<file path="config.mk">
export PLATFORM = asap7
export DESIGN_NAME = mux_scan_ctrl
export DESIGN_NICKNAME = d
export VERILOG_FILES = /design/src/rtl/mux_scan_pkg.sv /design/src/rtl/mux_scan_next_ch.sv /design/src/rtl/mux_scan_ctrl.sv
export SDC_FILE = /design/constraint.sdc
export NUM_CORES = 1
export LEC_CHECK = 0
export BUFFER_PORTS_ARGS = -buffer_cell BUFx2_ASAP7_75t_R
export CORE_MARGIN = 0.5
export CORE_UTILIZATION = 51
export CORNER = BC
export DETAILED_ROUTE_END_ITERATION = 6
export GPL_ROUTABILITY_DRIVEN = 0
export PLACE_DENSITY_LB_ADDON = 0.25
export SLEW_MARGIN = 10
export SYNTH_ARGS = -nofsm -noshare
export SYNTH_HDL_FRONTEND = slang
export SYNTH_SLANG_ARGS = --single-unit
</file>
<file path="constraint.sdc">
# times in ps, capacitances in fF
create_clock -name clk -period 170 [get_ports clk]
set_input_delay 34 -clock clk [delete_from_list [all_inputs] [get_ports clk]]
set_output_delay 34 -clock clk [all_outputs]
set_load 10 [all_outputs]
</file>
<file path="src/rtl/mux_scan_pkg.sv">
// Shared types and sizing for the mux scan controller.
// Holds the FSM state type, default channel geometry and the wait-counter width helper.
package mux_scan_pkg;

   typedef enum logic [0:0] {
      IDLE = 1'b0,
      SCAN = 1'b1
   } state_t;

   localparam int N_CH_DEF  = 8;
   localparam int SEL_W_DEF = 3;

   // Counter must reach MUX_LAT; a zero-latency mux still gets a 1-bit counter.
   function automatic int cnt_width(input int lat);
      return (lat < 1) ? 1 : $clog2(lat + 1);
   endfunction

endpackage

</file>
<file path="src/rtl/mux_scan_next_ch.sv">
// Next-enabled-channel finder: lowest set mask bit strictly above cur (signed, -1 = first).
// Purely combinational, zero latency, no flow control.
module mux_scan_next_ch
   import mux_scan_pkg::*;
#(
   parameter int N_CH  = N_CH_DEF,
   parameter int SEL_W = SEL_W_DEF
) (
   input  logic [N_CH-1:0]  mask,
   input  logic [SEL_W:0]   cur,
   output logic [SEL_W-1:0] next_ch,
   output logic             found
);

   int cur_i;

   always_comb begin
      cur_i   = int'($signed(cur));
      next_ch = '0;
      found   = 1'b0;
      // Descending walk so the lowest qualifying channel wins.
      for (int i = N_CH - 1; i >= 0; i--) begin
         if (mask[i] && (i > cur_i)) begin
            next_ch = SEL_W'(i);
            found   = 1'b1;
         end
      end
   end

endmodule

</file>
<file path="src/rtl/mux_scan_ctrl.sv">
// Scans enabled mux channels in ascending order and assembles the sampled bits into a word.
// Latency n*(MUX_LAT+1) edges from accepted start to one-cycle valid; start ignored while busy.
module mux_scan_ctrl
   import mux_scan_pkg::*;
#(
   parameter int N_CH    = N_CH_DEF,
   parameter int SEL_W   = SEL_W_DEF,
   parameter int MUX_LAT = 1
) (
   input  logic             clk,
   input  logic             rst,
   input  logic             start,
   input  logic [N_CH-1:0]  chan_mask,
   input  logic             mux_out,
   output logic [SEL_W-1:0] sel,
   output logic             busy,
   output logic [N_CH-1:0]  data,
   output logic             valid
);

   localparam int               CNT_W    = cnt_width(MUX_LAT);
   localparam logic [CNT_W-1:0] CNT_LAST = CNT_W'(MUX_LAT);

   state_t           state;
   logic [CNT_W-1:0] cnt;
   logic [N_CH-1:0]  mask_q;
   logic [SEL_W-1:0] first_ch;
   logic [SEL_W-1:0] next_ch;
   logic             first_found;
   logic             next_found;

   // First channel is looked up from the live mask so sel is correct on the accept edge.
   mux_scan_next_ch #(.N_CH(N_CH), .SEL_W(SEL_W)) u_first (
      .mask    (chan_mask),
      .cur     ({(SEL_W + 1){1'b1}}),
      .next_ch (first_ch),
      .found   (first_found)
   );

   mux_scan_next_ch #(.N_CH(N_CH), .SEL_W(SEL_W)) u_next (
      .mask    (mask_q),
      .cur     ({1'b0, sel}),
      .next_ch (next_ch),
      .found   (next_found)
   );

   assign busy = (state == SCAN);

   always_ff @(posedge clk or posedge rst) begin
      if (rst) begin
         state  <= IDLE;
         sel    <= '0;
         cnt    <= '0;
         mask_q <= '0;
         data   <= '0;
         valid  <= 1'b0;
      end else begin
         valid <= 1'b0;
         case (state)
            IDLE: begin
               if (start) begin
                  mask_q <= chan_mask;
                  data   <= '0;
                  cnt    <= '0;
                  if (first_found) begin
                     state <= SCAN;
                     sel   <= first_ch;
                  end else begin
                     valid <= 1'b1;
                  end
               end
            end
            SCAN: begin
               if (cnt == CNT_LAST) begin
                  data[sel] <= mux_out;
                  cnt       <= '0;
                  if (next_found) begin
                     sel <= next_ch;
                  end else begin
                     state <= IDLE;
                     valid <= 1'b1;
                  end
               end else begin
                  cnt <= cnt + 1'b1;
               end
            end
            default: state <= IDLE;
         endcase
      end
   end

endmodule

</file>
Yosys cells after proc, flatten, opt, wreduce, memory -nomap -nowiden
Cells that the tools add are included.
Storage, ports and cells
  bits in registers: 22
  input port bits: 12
  output and inout port bits: 13
  word-level logic and storage cells: 90
Operators by class
  add/subtract/negate cells: 1
  $lt $le $gt $ge: 10
  eq/ne operators: 4
  mux-type cells: 56
  bitwise operators: 1
  reduce and logical (&&, ||, !) cells: 12
Operators by type and width (number)
  3-bit two-way mux: 20
  1-bit two-way mux: 27
  8-bit two-way mux: 2
  8-bit case mux with 2 select lines: 1
  3-bit greater-than comparator, first input constant: 4
  1-bit logical AND: 9
  8-bit bitwise mux: 1
  1-bit by 3-bit greater-than comparator with 1-bit output, first input constant: 2
  2-bit by 3-bit greater-than comparator with 1-bit output, first input constant: 2
  1-bit case mux with 2 select lines: 3
  3-bit case mux with 2 select lines: 1
  3-bit by 4-bit < comparator with 1-bit output, second input constant: 1
  2-bit by 1-bit != test with 1-bit output, second input constant: 2
  2-bit != test, second input constant: 2
  2-bit AND reduction: 2
  4-bit AND reduction: 1
  1-bit demux with 3-bit select: 1
  3-bit by 1-bit >= comparator with 1-bit output, second input constant: 1
  1-bit adder, second input constant: 1
  1-bit inverter: 1

Logic depth before layout (Yosys ltp)
Gate-level depths: netlist (run 1).
  word-level depth: 13
  mapped depth: 7
  mapped depth without buffers: 6

By module
Synthesis (run 1) repeated with hierarchy kept, for this count alone.
Unflattened totals
  cell total of the unflattened synthesis: 199
  area total of the unflattened synthesis: 24.742 sq um
By module, submodules not included
  mux_scan_ctrl: times used 1, cells each 123, area an instance 17.161 sq um, seq. area each 8.340 sq um
  mux_scan_next_ch: times used 2, cells each 38, area an instance 3.791 sq um, seq. area each 0.000 sq um

Worst setup path before layout (run 1)
No wires, ideal clock.
  path kind: register -> register
  from: register sel[0]
  to: register data[1]
  library setup time: 5.4 ps
  arrival: 173.2 ps
  data required time: 164.6 ps
  setup slack: -8.6 ps
  stages on the path, launching flop included: 7
  clock period less this slack: 178.6 ps
  cells stage by stage: DFFASRHQNx1 > BUFx3 > INVx1 > AND4x1 > OR3x1 > INVx1 > AO21x1
On the way
  longest elaborated chain between the ends: 7
  elaborated cells between the ends (all ways): 8
Ends and longest elaborated chain
  from (decl): RTL line mux_scan_ctrl.sv:15  | output logic [SEL_W-1:0] sel,
  from (signal assigned): RTL line mux_scan_ctrl.sv:67  | sel <= first_ch;
  from (signal assigned): RTL line mux_scan_ctrl.sv:78  | sel <= next_ch;
  3-bit by 4-bit < comparator with 1-bit output (implied by the code) or 3-bit by 1-bit >= comparator with 1-bit output (tied branches): RTL line mux_scan_ctrl.sv:75  | data[sel] <= mux_out;
  1-bit logical AND (implied by the code): RTL line mux_scan_ctrl.sv:75
  1-bit two-way mux (implied by the code): RTL line mux_scan_ctrl.sv:75
  1-bit demux with 3-bit select (*): RTL line mux_scan_ctrl.sv:75
  8-bit bitwise mux (*): RTL line mux_scan_ctrl.sv:75
  8-bit two-way mux (*): RTL line mux_scan_ctrl.sv:74  | if (cnt == CNT_LAST) begin
  8-bit case mux with 2 select lines (*): RTL line mux_scan_ctrl.sv:59  | case (state)
  to (signal, indexed assignment): RTL line mux_scan_ctrl.sv:75
  to (decl): RTL line mux_scan_ctrl.sv:17  | output logic [N_CH-1:0] data,
Mark *: on every way between the ends. The rest lies on a longest branch, timed or not. The select of a mux whose other input is x is not followed.
A chain may end at the register's enable or synchronous reset.

Worst setup path in the final report (run 1)
  from: register sel[1]
  to: register state (netlist: busy)
On the way
  longest elaborated chain between the ends: 13
  elaborated cells between the ends (all ways): 27
Ends and longest elaborated chain
  3-bit greater-than comparator: RTL line mux_scan_next_ch.sv:23  | if (mask[i] && (i > cur_i)) begin
  1-bit logical AND: RTL line mux_scan_next_ch.sv:23
  1-bit two-way mux (7 in a row): RTL line mux_scan_next_ch.sv:23
  1-bit two-way mux (*): RTL line mux_scan_next_ch.sv:23
  1-bit two-way mux (*): RTL line mux_scan_ctrl.sv:77  | if (next_found) begin
  1-bit two-way mux (*): RTL line mux_scan_ctrl.sv:74
  1-bit case mux with 2 select lines (*): RTL line mux_scan_ctrl.sv:59
  to (signal assigned): RTL line mux_scan_ctrl.sv:66  | state <= SCAN;
  to (signal assigned): RTL line mux_scan_ctrl.sv:80  | state <= IDLE;
  to (signal assigned): RTL line mux_scan_ctrl.sv:87  | default: state <= IDLE;
  to (decl): RTL line mux_scan_ctrl.sv:24  | state_t state;
Mark *: on every way between the ends. The rest lies on a longest branch, timed or not.

==> out/summary.txt, run 1 <==
====================================================================================================
Run status                                                                              complete, but fails checks
Violations in the final reports                                                         negative setup slack
Buffer and inverter count on the worst path                                                        1
Global route overflow                                                                              0
Library cell appearing most often on the critical path                                  AO21x1_ASAP7_75t_R
Final-report setup violation count                                                                 7
Largest voltage drop on the vdd net                                                         0.0189 V
Vias in the first global route                                                                  1657
Total global routing track utilization                                                         11.7%
Post-detailed-placement half-perimeter wirelength                                             325 um
Largest net degree at the start of global routing                                                 22
Avg Vias per Cell                                                                               6.39
CTS Buf Count                                                                                      3
Max-cap violations                                                                                 0
Top area cells in the synthesized netlist                                               DFFASRHQNx1_ASAP7_75t_R 41%, OA21x2_ASAP7_75t_R 6.9%, AO21x1_ASAP7_75t_R 6.4%
Fin Clk Skew                                                                                 4.33 ps
Type of the worst setup path                                                                 reg2reg
Final critical delay including setup and external delays                                      183 ps
Clock-pin slew reported for the worst setup and hold paths after clock tree synthesis          29 ps
Synth warn                                                                                         1
Worst-case headroom to the max-slew limit                                                      58.6%
Final layout net count                                                                           254
Number of standard cells after synthesis                                                         152
Growth of design area from synthesis to finish                                                 46.3%
Most area-hungry cell type in the Yosys netlist                                         DFFASRHQNx1_ASAP7_75t_R
Final setup margin                                                                          -13.2 ps
Power Dens Cells                                                                        61500 mW/mm^2
Leakage                                                                                      15.5 nW
Die outline area                                                                           51.0 um^2
FF-to-FF path depth                                                                                7
Max Slew Vio Count                                                                                 0
Slowest cell on crit path                                                               DFFASRHQNx1_ASAP7_75t_R
Via count                                                                                       1822
Final Hold Viols                                                                                   0
Total Wirelength                                                                              476 um
Register area share after synthesis                                                            41.4%
Count of filler cells inserted in the layout                                                     175
Number of sinks handled by clock tree synthesis                                                   21
RSZ-0062 raised after global routing                                                             yes
Initial Utilization                                                                            53.5%
Clk Tree Root Cell                                                                      BUFx2_ASAP7_75t_R
Die height                                                                                   7.14 um
Fraction of layout instances using a drive strength above 1                                    44.4%
Flop and latch count out of synthesis                                                             21
Remaining DRCs                                                                                     0
Power consumption                                                                            1.73 mW
Kind of end point of the critical path                                                      register
Critical path depth in cells                                                                       7
Later-pin clock latency in the skew report                                                     37 ps
Post-Synthesis Cell Area                                                                   19.2 um^2
Startpoint class of the critical path                                                       register
# H-tree levels                                                                                    1
Wire length of the first global-routing pass                                                  714 um
1st-pass router iterations                                                                         3
Actual transition at the worst max-transition pin                                             132 ps
Core area                                                                                  35.9 um^2
Row Count                                                                                         22
Port Buf Inserts                                                                                  24
Post-detailed-route count of antenna-violating nets                                                0
Cell breakdown of the critical path                                                     BUFx3 > OR2x2 > AO21x1 > AO22x2 > OR3x1 > AO21x1 > AO22x1
Crit-path leading delay family                                                          compound AO/OA/AOI/OAI gates
Worst-case hold slack                                                                        11.0 ps
Number of top-level pins                                                                          25
Mean Syn Cell Area                                                                        0.127 um^2
Horizontal extent of the die                                                                 7.14 um
Max Buffers Root-to-Sink                                                                           2
Slowest stage delay, CP                                                                        49 ps
DRT iter0 DRCs                                                                                    36
Required time worst endpoint                                                                  207 ps
Critical path fanouts, max                                                                         4
Clock tree from TritonCTS                                                                       done
Highest achievable clock rate                                                               5460 MHz
Area fraction of the dominant cell type after synthesis                                        41.4%
Share of the clock period used by the worst path after layout                                   108%
Data arrival time of the critical path                                                        221 ps
Path category of the worst min-delay check                                                    in2reg
Routed wire per std cell                                                                     1.67 um
Hold path cells                                                                                    2
Antenna Diode Count                                                                                0
Cell variety after synth                                                                          27
====================================================================================================
synth_stat cells:
library cell and count:
INVx1_ASAP7_75t_R 28, DFFASRHQNx1_ASAP7_75t_R 21, AO21x1_ASAP7_75t_R 14, OA21x2_ASAP7_75t_R 13, OR3x1_ASAP7_75t_R 13, NAND2x1_ASAP7_75t_R 11
AO32x1_ASAP7_75t_R 5, OAI21x1_ASAP7_75t_R 5, AND2x2_ASAP7_75t_R 4, AND3x1_ASAP7_75t_R 3, AND4x1_ASAP7_75t_R 3, NOR2x1_ASAP7_75t_R 3
OA211x2_ASAP7_75t_R 3, OAI22x1_ASAP7_75t_R 3, OR2x2_ASAP7_75t_R 3, OR4x1_ASAP7_75t_R 3, AO22x1_ASAP7_75t_R 2, AOI21x1_ASAP7_75t_R 2
BUFx2_ASAP7_75t_R 2, BUFx3_ASAP7_75t_R 2, INVx2_ASAP7_75t_R 2, OR5x1_ASAP7_75t_R 2, AOI22x1_ASAP7_75t_R 1, BUFx4f_ASAP7_75t_R 1
BUFx6f_ASAP7_75t_R 1, INVx3_ASAP7_75t_R 1, TIEHIx1_ASAP7_75t_R 1
cell usage in the layout, fill, tap and decap left out, types with 7 or more instances in the layout:
| cell | instances |
|---|---|
| INVx1_ASAP7_75t_R | 25 |
| AO21x1_ASAP7_75t_R | 14 |
| NAND2x1_ASAP7_75t_R | 11 |
| OR3x1_ASAP7_75t_R | 13 |
| OA21x2_ASAP7_75t_R | 13 |
| TIEHIx1_ASAP7_75t_R | 21 |
| DFFASRHQNx1_ASAP7_75t_R | 21 |
| BUFx6f_ASAP7_75t_R | 7 |
| BUFx2_ASAP7_75t_R | 23 |
| BUFx3_ASAP7_75t_R | 40 |
worst register-to-register path: stages (launching register included):
cell                     delay [ps]
DFFASRHQNx1_ASAP7_75t_R          49
BUFx3_ASAP7_75t_R                19
OR2x2_ASAP7_75t_R                18
AO21x1_ASAP7_75t_R               16
AO22x2_ASAP7_75t_R               22
OR3x1_ASAP7_75t_R                24
AO21x1_ASAP7_75t_R               17
AO22x1_ASAP7_75t_R               18
through the flow:
stage	setup slack, ps	util, %	TNS [ps]	cells	instance area (um^2)
after global placement	-8.16	70.4	-25.1	263	25.3
final	-13.2	78.3	-57.5	285	28.1
after global routing	-15.2	78.3	-90.2	285	28.1
after detailed placement	-11.2	70.4	-32.3	263	25.3
after floorplan	-5.70	-	-14.4	172	20.2
after CTS	-11.6	76.0	-43.9	278	27.3
layer usage:
layer | share of wire [%] | GRT usage [%] | wire length [um]
M4 | 12 | 2.01 | 58
M5 | 2.9 | 4.09 | 14
M2 | 33 | 25.0 | 156
M7 | 0 | 0 | 0
M6 | 0 | 0 | 0
M3 | 52 | 25.8 | 247
registers in the layout (all words and copies together), names as in the netlist:
name / flops
busy: 1
cnt: 1
data: 8
mask_q: 7
sel: 3
valid: 1
repair_timing:
item                       CTS  global route
gates resized for setup     16             7
hold buffers                 0             0
setup buffers               11             8
pin swaps                    9             9
setup endpoints to repair    8            14
kinds of logic after synthesis:
kind of cell	after synthesis	share of synthesized area, %
other	1	0.227
DFF	21	41.4
and+or+nand+nor	45	21.2
AOI/OAI and AO/OA	48	26.8
buffers and inverters	37	10.4
power breakdown:
group / switching [mW] / leakage [nW] / internal [mW]
Clock: 0.0605 / 0.359 / 0.0638
Combinational: 0.636 / 12.7 / 0.613
Sequential: 0.0569 / 2.41 / 0.300
Total: 0.753 / 15.5 / 0.977
final timing paths:
kind | from | endpoint | slack [ps]
max in group asynchronous | rst | sel[0]$_DFFE_PP0P_ | 121
setup reg to reg | sel[1]$_DFFE_PP0P_ | busy$_DFF_PP0_ | -13
hold / removal | mux_out | data[4]$_DFFE_PP0P_ | 11
hold reg to reg | data[0]$_DFFE_PP0P_ | data[0]$_DFFE_PP0P_ | 50
min in group asynchronous | rst | data[3]$_DFFE_PP0P_ | 27
setup / recovery | sel[1]$_DFFE_PP0P_ | busy$_DFF_PP0_ | -13
area by class of cell:
cell class | instances | area, um^2 | share of cell area, %
tie cells | 21 | 0.919 | 3.26
flip-flops and latches | 21 | 7.96 | 28.3
inverters | 31 | 1.47 | 5.23
well taps | 44 | 1.28 | 4.56
clock buffers | 4 | 0.452 | 1.61
repair buffers | 71 | 6.74 | 23.9
multi-input cells | 93 | 9.32 | 33.1
Note: power is estimated with default switching activity, not from simulation.
==> run 2, diff against run 1 <==
--- a/config.mk
+++ b/config.mk
@@ -5,14 +5,15 @@
 export SDC_FILE = /design/constraint.sdc
 export NUM_CORES = 1
 export LEC_CHECK = 0
+export ABC_CLOCK_PERIOD_IN_PS = 170
 export BUFFER_PORTS_ARGS = -buffer_cell BUFx2_ASAP7_75t_R
 export CORE_MARGIN = 0.5
 export CORE_UTILIZATION = 51
 export CORNER = BC
+export CTS_BUF_LIST = BUFx16f_ASAP7_75t_R
 export DETAILED_ROUTE_END_ITERATION = 6
 export GPL_ROUTABILITY_DRIVEN = 0
 export PLACE_DENSITY_LB_ADDON = 0.25
-export SLEW_MARGIN = 10
 export SYNTH_ARGS = -nofsm -noshare
 export SYNTH_HDL_FRONTEND = slang
 export SYNTH_SLANG_ARGS = --single-unit
==> out/summary.txt, run 2 (synthesized netlist as in run 1, its figures left out) <==
====================================================================================================
Total global routing track utilization                                                         11.6%   -0.11 points
Share of the clock period used by the worst path after layout                                   106%   -1.7 points
Top Registers                                                                           data: 8 flops, mask_q: 7 flops, sel: 3 flops
Final-report setup violation count                                                                10   +3
DR WL M4                                                                                       53 um   -8.6%
Largest register FFs                                                                               8   unchanged
Worst-case headroom to the max-slew limit                                                      59.2%   +0.58 points
Number of sinks handled by clock tree synthesis                                                   21   unchanged
Post-detailed-placement half-perimeter wirelength                                             325 um   unchanged
1st-pass router iterations                                                                         2   -1
Fraction of layout instances using a drive strength above 1                                    43.7%   -0.70 points
Wire length on M2                                                                             148 um   -5.1%
Switching share of power                                                                       42.1%   -1.4 points
Routed length on M3                                                                           242 um   -2.0%
Clock group share of total power                                                               13.2%   +6.0 points
Most common library cell in the layout ignoring fill and taps                           BUFx3_ASAP7_75t_R
Path category of the worst min-delay check                                                    in2reg
Global route overflow                                                                              0   unchanged
Largest net degree at the start of global routing                                                 22   unchanged
Row Count                                                                                         22   unchanged
Power Dens Cells                                                                        63700 mW/mm^2   +3.6%
Remaining DRCs                                                                                     0   unchanged
Clk Tree Root Cell                                                                      BUFx16f_ASAP7_75t_R
Growth of design area from synthesis to finish                                                 46.1%
Final critical delay including setup and external delays                                      180 ps   -2.95 ps
Post-detailed-route count of antenna-violating nets                                                0   unchanged
Number of top-level pins                                                                          25   unchanged
RSZ-0062 raised after global routing                                                             yes
Type of the worst setup path                                                                 reg2reg
Highest achievable clock rate                                                               5550 MHz   +1.6%
Required time worst endpoint                                                                  195 ps   -13 ps
Horizontal extent of the die                                                                 7.14 um   unchanged
Actual transition at the worst max-transition pin                                             131 ps   -1.87 ps
Clock tree from TritonCTS                                                                       done
Commonest cells after routing, fill and taps aside                                      42 x BUFx3_ASAP7_75t_R, 25 x INVx1_ASAP7_75t_R, 21 x DFFASRHQNx1_ASAP7_75t_R, 21 x TIEHIx1_ASAP7_75t_R, 20 x BUFx2_ASAP7_75t_R
Worst-case hold slack                                                                        22.4 ps   +11.4 ps
Internal                                                                                     1.04 mW   +6.1%
Vias in the first global route                                                                  1657   unchanged
Count of filler cells inserted in the layout                                                     167   -4.6%
Sequential fraction of design power                                                            20.7%   about the same
Data arrival time of the critical path                                                        205 ps   -16 ps
Antenna Diode Count                                                                                0   unchanged
Startpoint class of the critical path                                                       register
Later-pin clock latency in the skew report                                                     29 ps   -8 ps
Initial Utilization                                                                            53.5%   unchanged
# H-tree levels                                                                                    1   unchanged
Fin Clk Skew                                                                                 1.86 ps   -2.47 ps
Run status                                                                              complete, but fails checks
Violations in the final reports                                                         negative setup slack
Total Negative Setup Slacks                                                                 -57.1 ps   +0.376 ps
Critical path fanouts, max                                                                         5   +1
Final layout net count                                                                           251   -1.2%
Core area                                                                                  35.9 um^2   unchanged
Port Buf Inserts                                                                                  24   unchanged
Final setup margin                                                                          -10.3 ps   +2.95 ps
Dpl ws                                                                                      -11.2 ps   unchanged
DRT iter0 DRCs                                                                                    33   -8.3%
Reported net switching power                                                                  754 uW   +0.14%
Largest Register                                                                                data
Max Slew Vio Count                                                                                 0   unchanged
Max Buffers Root-to-Sink                                                                           2   unchanged
Die height                                                                                   7.14 um   unchanged
Kind of end point of the critical path                                                      register
Power consumption                                                                            1.79 mW   +3.5%
Share of total power in combinational logic                                                    66.1%   -6.1 points
Routed wire per std cell                                                                     1.62 um   -3.2%
Avg Vias per Cell                                                                               6.33   -0.93%
Final Hold Viols                                                                                   0   unchanged
Max-cap violations                                                                                 0   unchanged
Die outline area                                                                           51.0 um^2   unchanged
Largest voltage drop on the vdd net                                                         0.0203 V   +7.6%
Wire length of the first global-routing pass                                                  723 um   +1.3%
Layout Utilization                                                                             78.2%   -0.12 points
Leakage                                                                                      15.6 nW   +0.87%
Total Wirelength                                                                              456 um   -4.2%
Clock-pin slew reported for the worst setup and hold paths after clock tree synthesis           8 ps   -21 ps
CTS Buf Count                                                                                      3   unchanged
Via count                                                                                       1786   -2.0%
====================================================================================================
[run 2: cell types whose count changed in the layout (fill, tap and decap cells not counted)]
cell / change
BUFx12_ASAP7_75t_R: -1
BUFx12f_ASAP7_75t_R: -1
BUFx16f_ASAP7_75t_R: +3
BUFx2_ASAP7_75t_R: -3
BUFx3_ASAP7_75t_R: +2
BUFx4f_ASAP7_75t_R: -2
BUFx6f_ASAP7_75t_R: -2
INVx2_ASAP7_75t_R: +1
[run 2: area by class of cell]
class	instances	area, um^2	share of cell area (%)
clock inverters	1	0.0583	0.208
flip-flops and latches	21	7.96	28.3
well taps	44	1.28	4.57
repair buffers	68	6.12	21.8
clock buffers	3	0.962	3.43
tie cells	21	0.919	3.27
multi-input cells	93	9.32	33.2
inverters	31	1.47	5.24
[run 2: path summary, 6_finish.rpt]
| check | startpoint | endpoint | slack (ps) | cells past startpoint |
|---|---|---|---|---|
| min reg2reg | data[0]$_DFFE_PP0P_ | data[0]$_DFFE_PP0P_ | 49 | 2 |
| min in group asynchronous | rst | mask_q[2]$_DFFE_PP0P_ | 36 | 2 |
| min | mux_out | data[4]$_DFFE_PP0P_ | 22 | 2 |
| max | sel[1]$_DFFE_PP0P_ | busy$_DFF_PP0_ | -10 | 6 |
| max reg2reg | sel[1]$_DFFE_PP0P_ | busy$_DFF_PP0_ | -10 | 6 |
| max in group asynchronous | rst | sel[0]$_DFFE_PP0P_ | 112 | 2 |
[run 2: critical path, cell delays in order, from the launching register on]
cell,delay (ps)
DFFASRHQNx1_ASAP7_75t_R,52
BUFx3_ASAP7_75t_R,24
AO21x1_ASAP7_75t_R,19
AO22x2_ASAP7_75t_R,23
OR3x1_ASAP7_75t_R,23
AO21x1_ASAP7_75t_R,17
AO22x1_ASAP7_75t_R,18
[run 2: power by group through the flow]
stage                     combinational [mW]  sequential [mW]  clock (mW)
final                                   1.18            0.370       0.237
after global routing                    1.21            0.375       0.243
after CTS                               1.12            0.369       0.237
after detailed placement                1.02            0.372           0
after global placement                  1.01            0.371           0
after floorplan                        0.764            0.368           0
[run 2: stage by stage]
stage | cell area, um^2 | std cells
after floorplan | 20.2 | 172
final | 28.1 | 282
after CTS | 27.4 | 275
after global routing | 28.1 | 282
after global placement | 25.3 | 263
after detailed placement | 25.3 | 263
[run 2: per-layer routing]
layer | share of wire [%] | vias to the layer above | track usage [%]
M5 | 2.6 | 0 | 2.58
M2 | 32 | 957 | 24.6
M7 | 0 | - | 0
M1 | - | 669 | -
M3 | 53 | 146 | 25.8
M6 | 0 | 0 | 0
M4 | 12 | 14 | 3.26
[run 2: what timing repair did]
action                     4_1_cts  5_1_grt
setup endpoints to repair        8       12
setup buffers                    8        7
resized for setup               10        3
pin swaps                       13        8
hold buffers                     0        0
==> run 3, diff against run 2 <==
--- a/config.mk
+++ b/config.mk
@@ -7,6 +7,7 @@
 export LEC_CHECK = 0
 export ABC_CLOCK_PERIOD_IN_PS = 170
 export BUFFER_PORTS_ARGS = -buffer_cell BUFx2_ASAP7_75t_R
+export CORE_ASPECT_RATIO = 0.9
 export CORE_MARGIN = 0.5
 export CORE_UTILIZATION = 51
 export CORNER = BC
==> out/summary.txt, run 3 (synthesized netlist as in run 1, its figures left out) <==
====================================================================================================
Critical path fanouts, max                                                                         5   unchanged
Highest achievable clock rate                                                               5420 MHz   -2.2%
RSZ-0062 raised after global routing                                                             yes
Path category of the worst min-delay check                                                    in2reg
Sequential fraction of design power                                                            21.5%   +0.8 points
Clock-pin slew reported for the worst setup and hold paths after clock tree synthesis           8 ps   about the same
Port Buf Inserts                                                                                  24   unchanged
Commonest cells after routing, fill and taps aside                                      35 x BUFx3_ASAP7_75t_R, 25 x INVx1_ASAP7_75t_R, 21 x DFFASRHQNx1_ASAP7_75t_R, 21 x TIEHIx1_ASAP7_75t_R, 20 x BUFx2_ASAP7_75t_R
Final-report setup violation count                                                                 8   -2
Type of the worst setup path                                                                 reg2reg
Clock tree from TritonCTS                                                                       done
Row Count                                                                                         21   -4.5%
Fin Clk Skew                                                                                 1.42 ps   -0.438 ps
Data arrival time of the critical path                                                        208 ps   +3 ps
Clock group share of total power                                                               13.6%   +0.4 points
Cell breakdown of the critical path                                                     BUFx3 > AO21x1 > AO22x2 > OR3x1 > AO21x1 > AO22x1
Horizontal extent of the die                                                                 7.47 um   +4.6%
Final critical delay including setup and external delays                                      184 ps   +4.15 ps
Filler-free cell count of the finished design                                                    273   -3.2%
Max Slew Vio Count                                                                                 0   unchanged
Number of top-level pins                                                                          25   unchanged
Final layout net count                                                                           244   -2.8%
Internal                                                                                     1.00 mW   -3.1%
Worst-case hold slack                                                                        22.9 ps   +0.588 ps
Largest voltage drop on the vdd net                                                         0.0182 V   -11%
Routed wire per std cell                                                                     1.60 um   -1.0%
Wire length of the first global-routing pass                                                  697 um   -3.6%
Core area                                                                                  36.4 um^2   +1.4%
Share of the clock period used by the worst path after layout                                   108%   +2.4 points
Switching share of power                                                                       42.3%   +0.20 points
Post-detailed-placement half-perimeter wirelength                                             318 um   -2.1%
Number of sinks handled by clock tree synthesis                                                   21   unchanged
Via count                                                                                       1706   -4.5%
# H-tree levels                                                                                    1   unchanged
Violations in the final reports                                                         negative setup slack
Final Hold Viols                                                                                   0   unchanged
Antenna Diode Count                                                                                0   unchanged
DRT iter0 DRCs                                                                                    30   -9.1%
Global route overflow                                                                              0   unchanged
Growth of design area from synthesis to finish                                                 42.6%
Power consumption                                                                            1.74 mW   -2.7%
Fraction of layout instances using a drive strength above 1                                    42.0%   -1.7 points
Required time worst endpoint                                                                  194 ps   about the same
Avg Vias per Cell                                                                               6.25   -1.3%
Later-pin clock latency in the skew report                                                     29 ps   about the same
Worst-case headroom to the max-slew limit                                                      59.1%   -0.12 points
Remaining DRCs                                                                                     0   unchanged
Share of total power in combinational logic                                                    64.9%   -1.2 points
Max-cap violations                                                                                 0   unchanged
Largest net degree at the start of global routing                                                 22   unchanged
Slowest stage delay, CP                                                                        53 ps   about the same
Vias in the first global route                                                                  1608   -3.0%
Die height                                                                                   6.83 um   -4.4%
Total global routing track utilization                                                         11.0%   -0.55 points
Most common library cell in the layout ignoring fill and taps                           BUFx3_ASAP7_75t_R
Clk Tree Root Cell                                                                      BUFx16f_ASAP7_75t_R
CTS Buf Count                                                                                      3   unchanged
Largest register FFs                                                                               8   unchanged
Leakage                                                                                      15.0 nW   -4.0%
Number of hold buffers added after CTS                                                             0   unchanged
Actual transition at the worst max-transition pin                                             131 ps   +0.371 ps
Library cell appearing most often on the critical path                                  AO21x1_ASAP7_75t_R
Startpoint class of the critical path                                                       register
Top Registers                                                                           data: 8 flops, mask_q: 7 flops, sel: 3 flops
Final setup margin                                                                          -14.4 ps   -4.15 ps
Post-detailed-route count of antenna-violating nets                                                0   unchanged
Die outline area                                                                           51.0 um^2   about the same
Initial Utilization                                                                            52.8%   -0.75 points
Run status                                                                              complete, but fails checks
Slowest cell on crit path                                                               DFFASRHQNx1_ASAP7_75t_R
Total instance count after detailed placement                                                    261   -0.76%
1st-pass router iterations                                                                         3   +1
Layout Utilization                                                                             75.3%   -2.9 points
Max Buffers Root-to-Sink                                                                           2   unchanged
Count of filler cells inserted in the layout                                                     179   +7.2%
Power Dens Cells                                                                        63500 mW/mm^2   -0.34%
Reported net switching power                                                                  737 uW   -2.3%
Largest Register                                                                                data
Kind of end point of the critical path                                                      register
Total Wirelength                                                                              437 um   -4.2%
====================================================================================================
-- run 3: final timing paths --
path                                           from                    end  slack, ps  depth (start not counted)
worst max-delay path             sel[1]$_DFFE_PP0P_         busy$_DFF_PP0_        -14                          6
worst min-delay path                        mux_out    data[4]$_DFFE_PP0P_         23                          2
worst max register to register   sel[1]$_DFFE_PP0P_         busy$_DFF_PP0_        -14                          6
worst min register to register  data[6]$_DFFE_PP0P_    data[6]$_DFFE_PP0P_         50                          2
max in group asynchronous                       rst  mask_q[1]$_DFFE_PP0P_        112                          2
min in group asynchronous                       rst  mask_q[2]$_DFFE_PP0P_         38                          2
-- run 3: timing repair --
item | 4_1_cts | 5_1_grt
setup buffers | 3 | 5
setup endpoints to repair | 10 | 12
resized for setup | 14 | 2
hold endpoints to repair | 0 | 0
pin swaps | 7 | 8
-- run 3: power groups by stage --
stage	Sequential [mW]	Combinational, mW	Clock, mW
6_report	0.374	1.13	0.238
5_1_grt	0.378	1.16	0.242
4_1_cts	0.373	1.08	0.238
3_5_place_dp	0.377	1.01	0
3_3_place_gp	0.374	1.00	0
2_1_floorplan	0.368	0.764	0
-- run 3: layout make-up --
cell class / count / area, um^2 / share of cell area [%]
tie cells: 21 / 0.919 / 3.35
clock buffers: 3 / 0.962 / 3.51
flip-flops and latches: 21 / 7.96 / 29.0
multi-input cells: 93 / 9.32 / 34.0
well taps: 42 / 1.22 / 4.47
clock inverters: 1 / 0.0583 / 0.213
inverters: 31 / 1.50 / 5.48
repair buffers: 61 / 5.48 / 20.0
-- run 3: per-stage QoR --
| stage | TNS [ps] | setup slack (ps) | area, um^2 |
|---|---|---|---|
| 2_1_floorplan | -14.4 | -5.70 | 20.2 |
| 3_3_place_gp | -29.1 | -11.1 | 25.2 |
| 3_5_place_dp | -32.4 | -12.9 | 25.2 |
| 4_1_cts | -40.6 | -10.1 | 26.9 |
| 5_1_grt | -84.3 | -15.5 | 27.4 |
| 6_report | -66.5 | -14.4 | 27.4 |
-- run 3: critical path, delay by kind of cell, from the launching register on --
kind / cells / cell delay (ps)
simple gates: 1 / 24
compound gates: 4 / 77
flops: 1 / 52
buf+inv: 1 / 24
-- run 3: routing by layer --
metal  vias up  track usage, %  wire length, um
M1         655               -                -
M5           0            1.96                6
M2         909            25.4              163
M4          14            2.34               48
M3         128            24.1              218
M7           -               0                0
M6           0               0                0
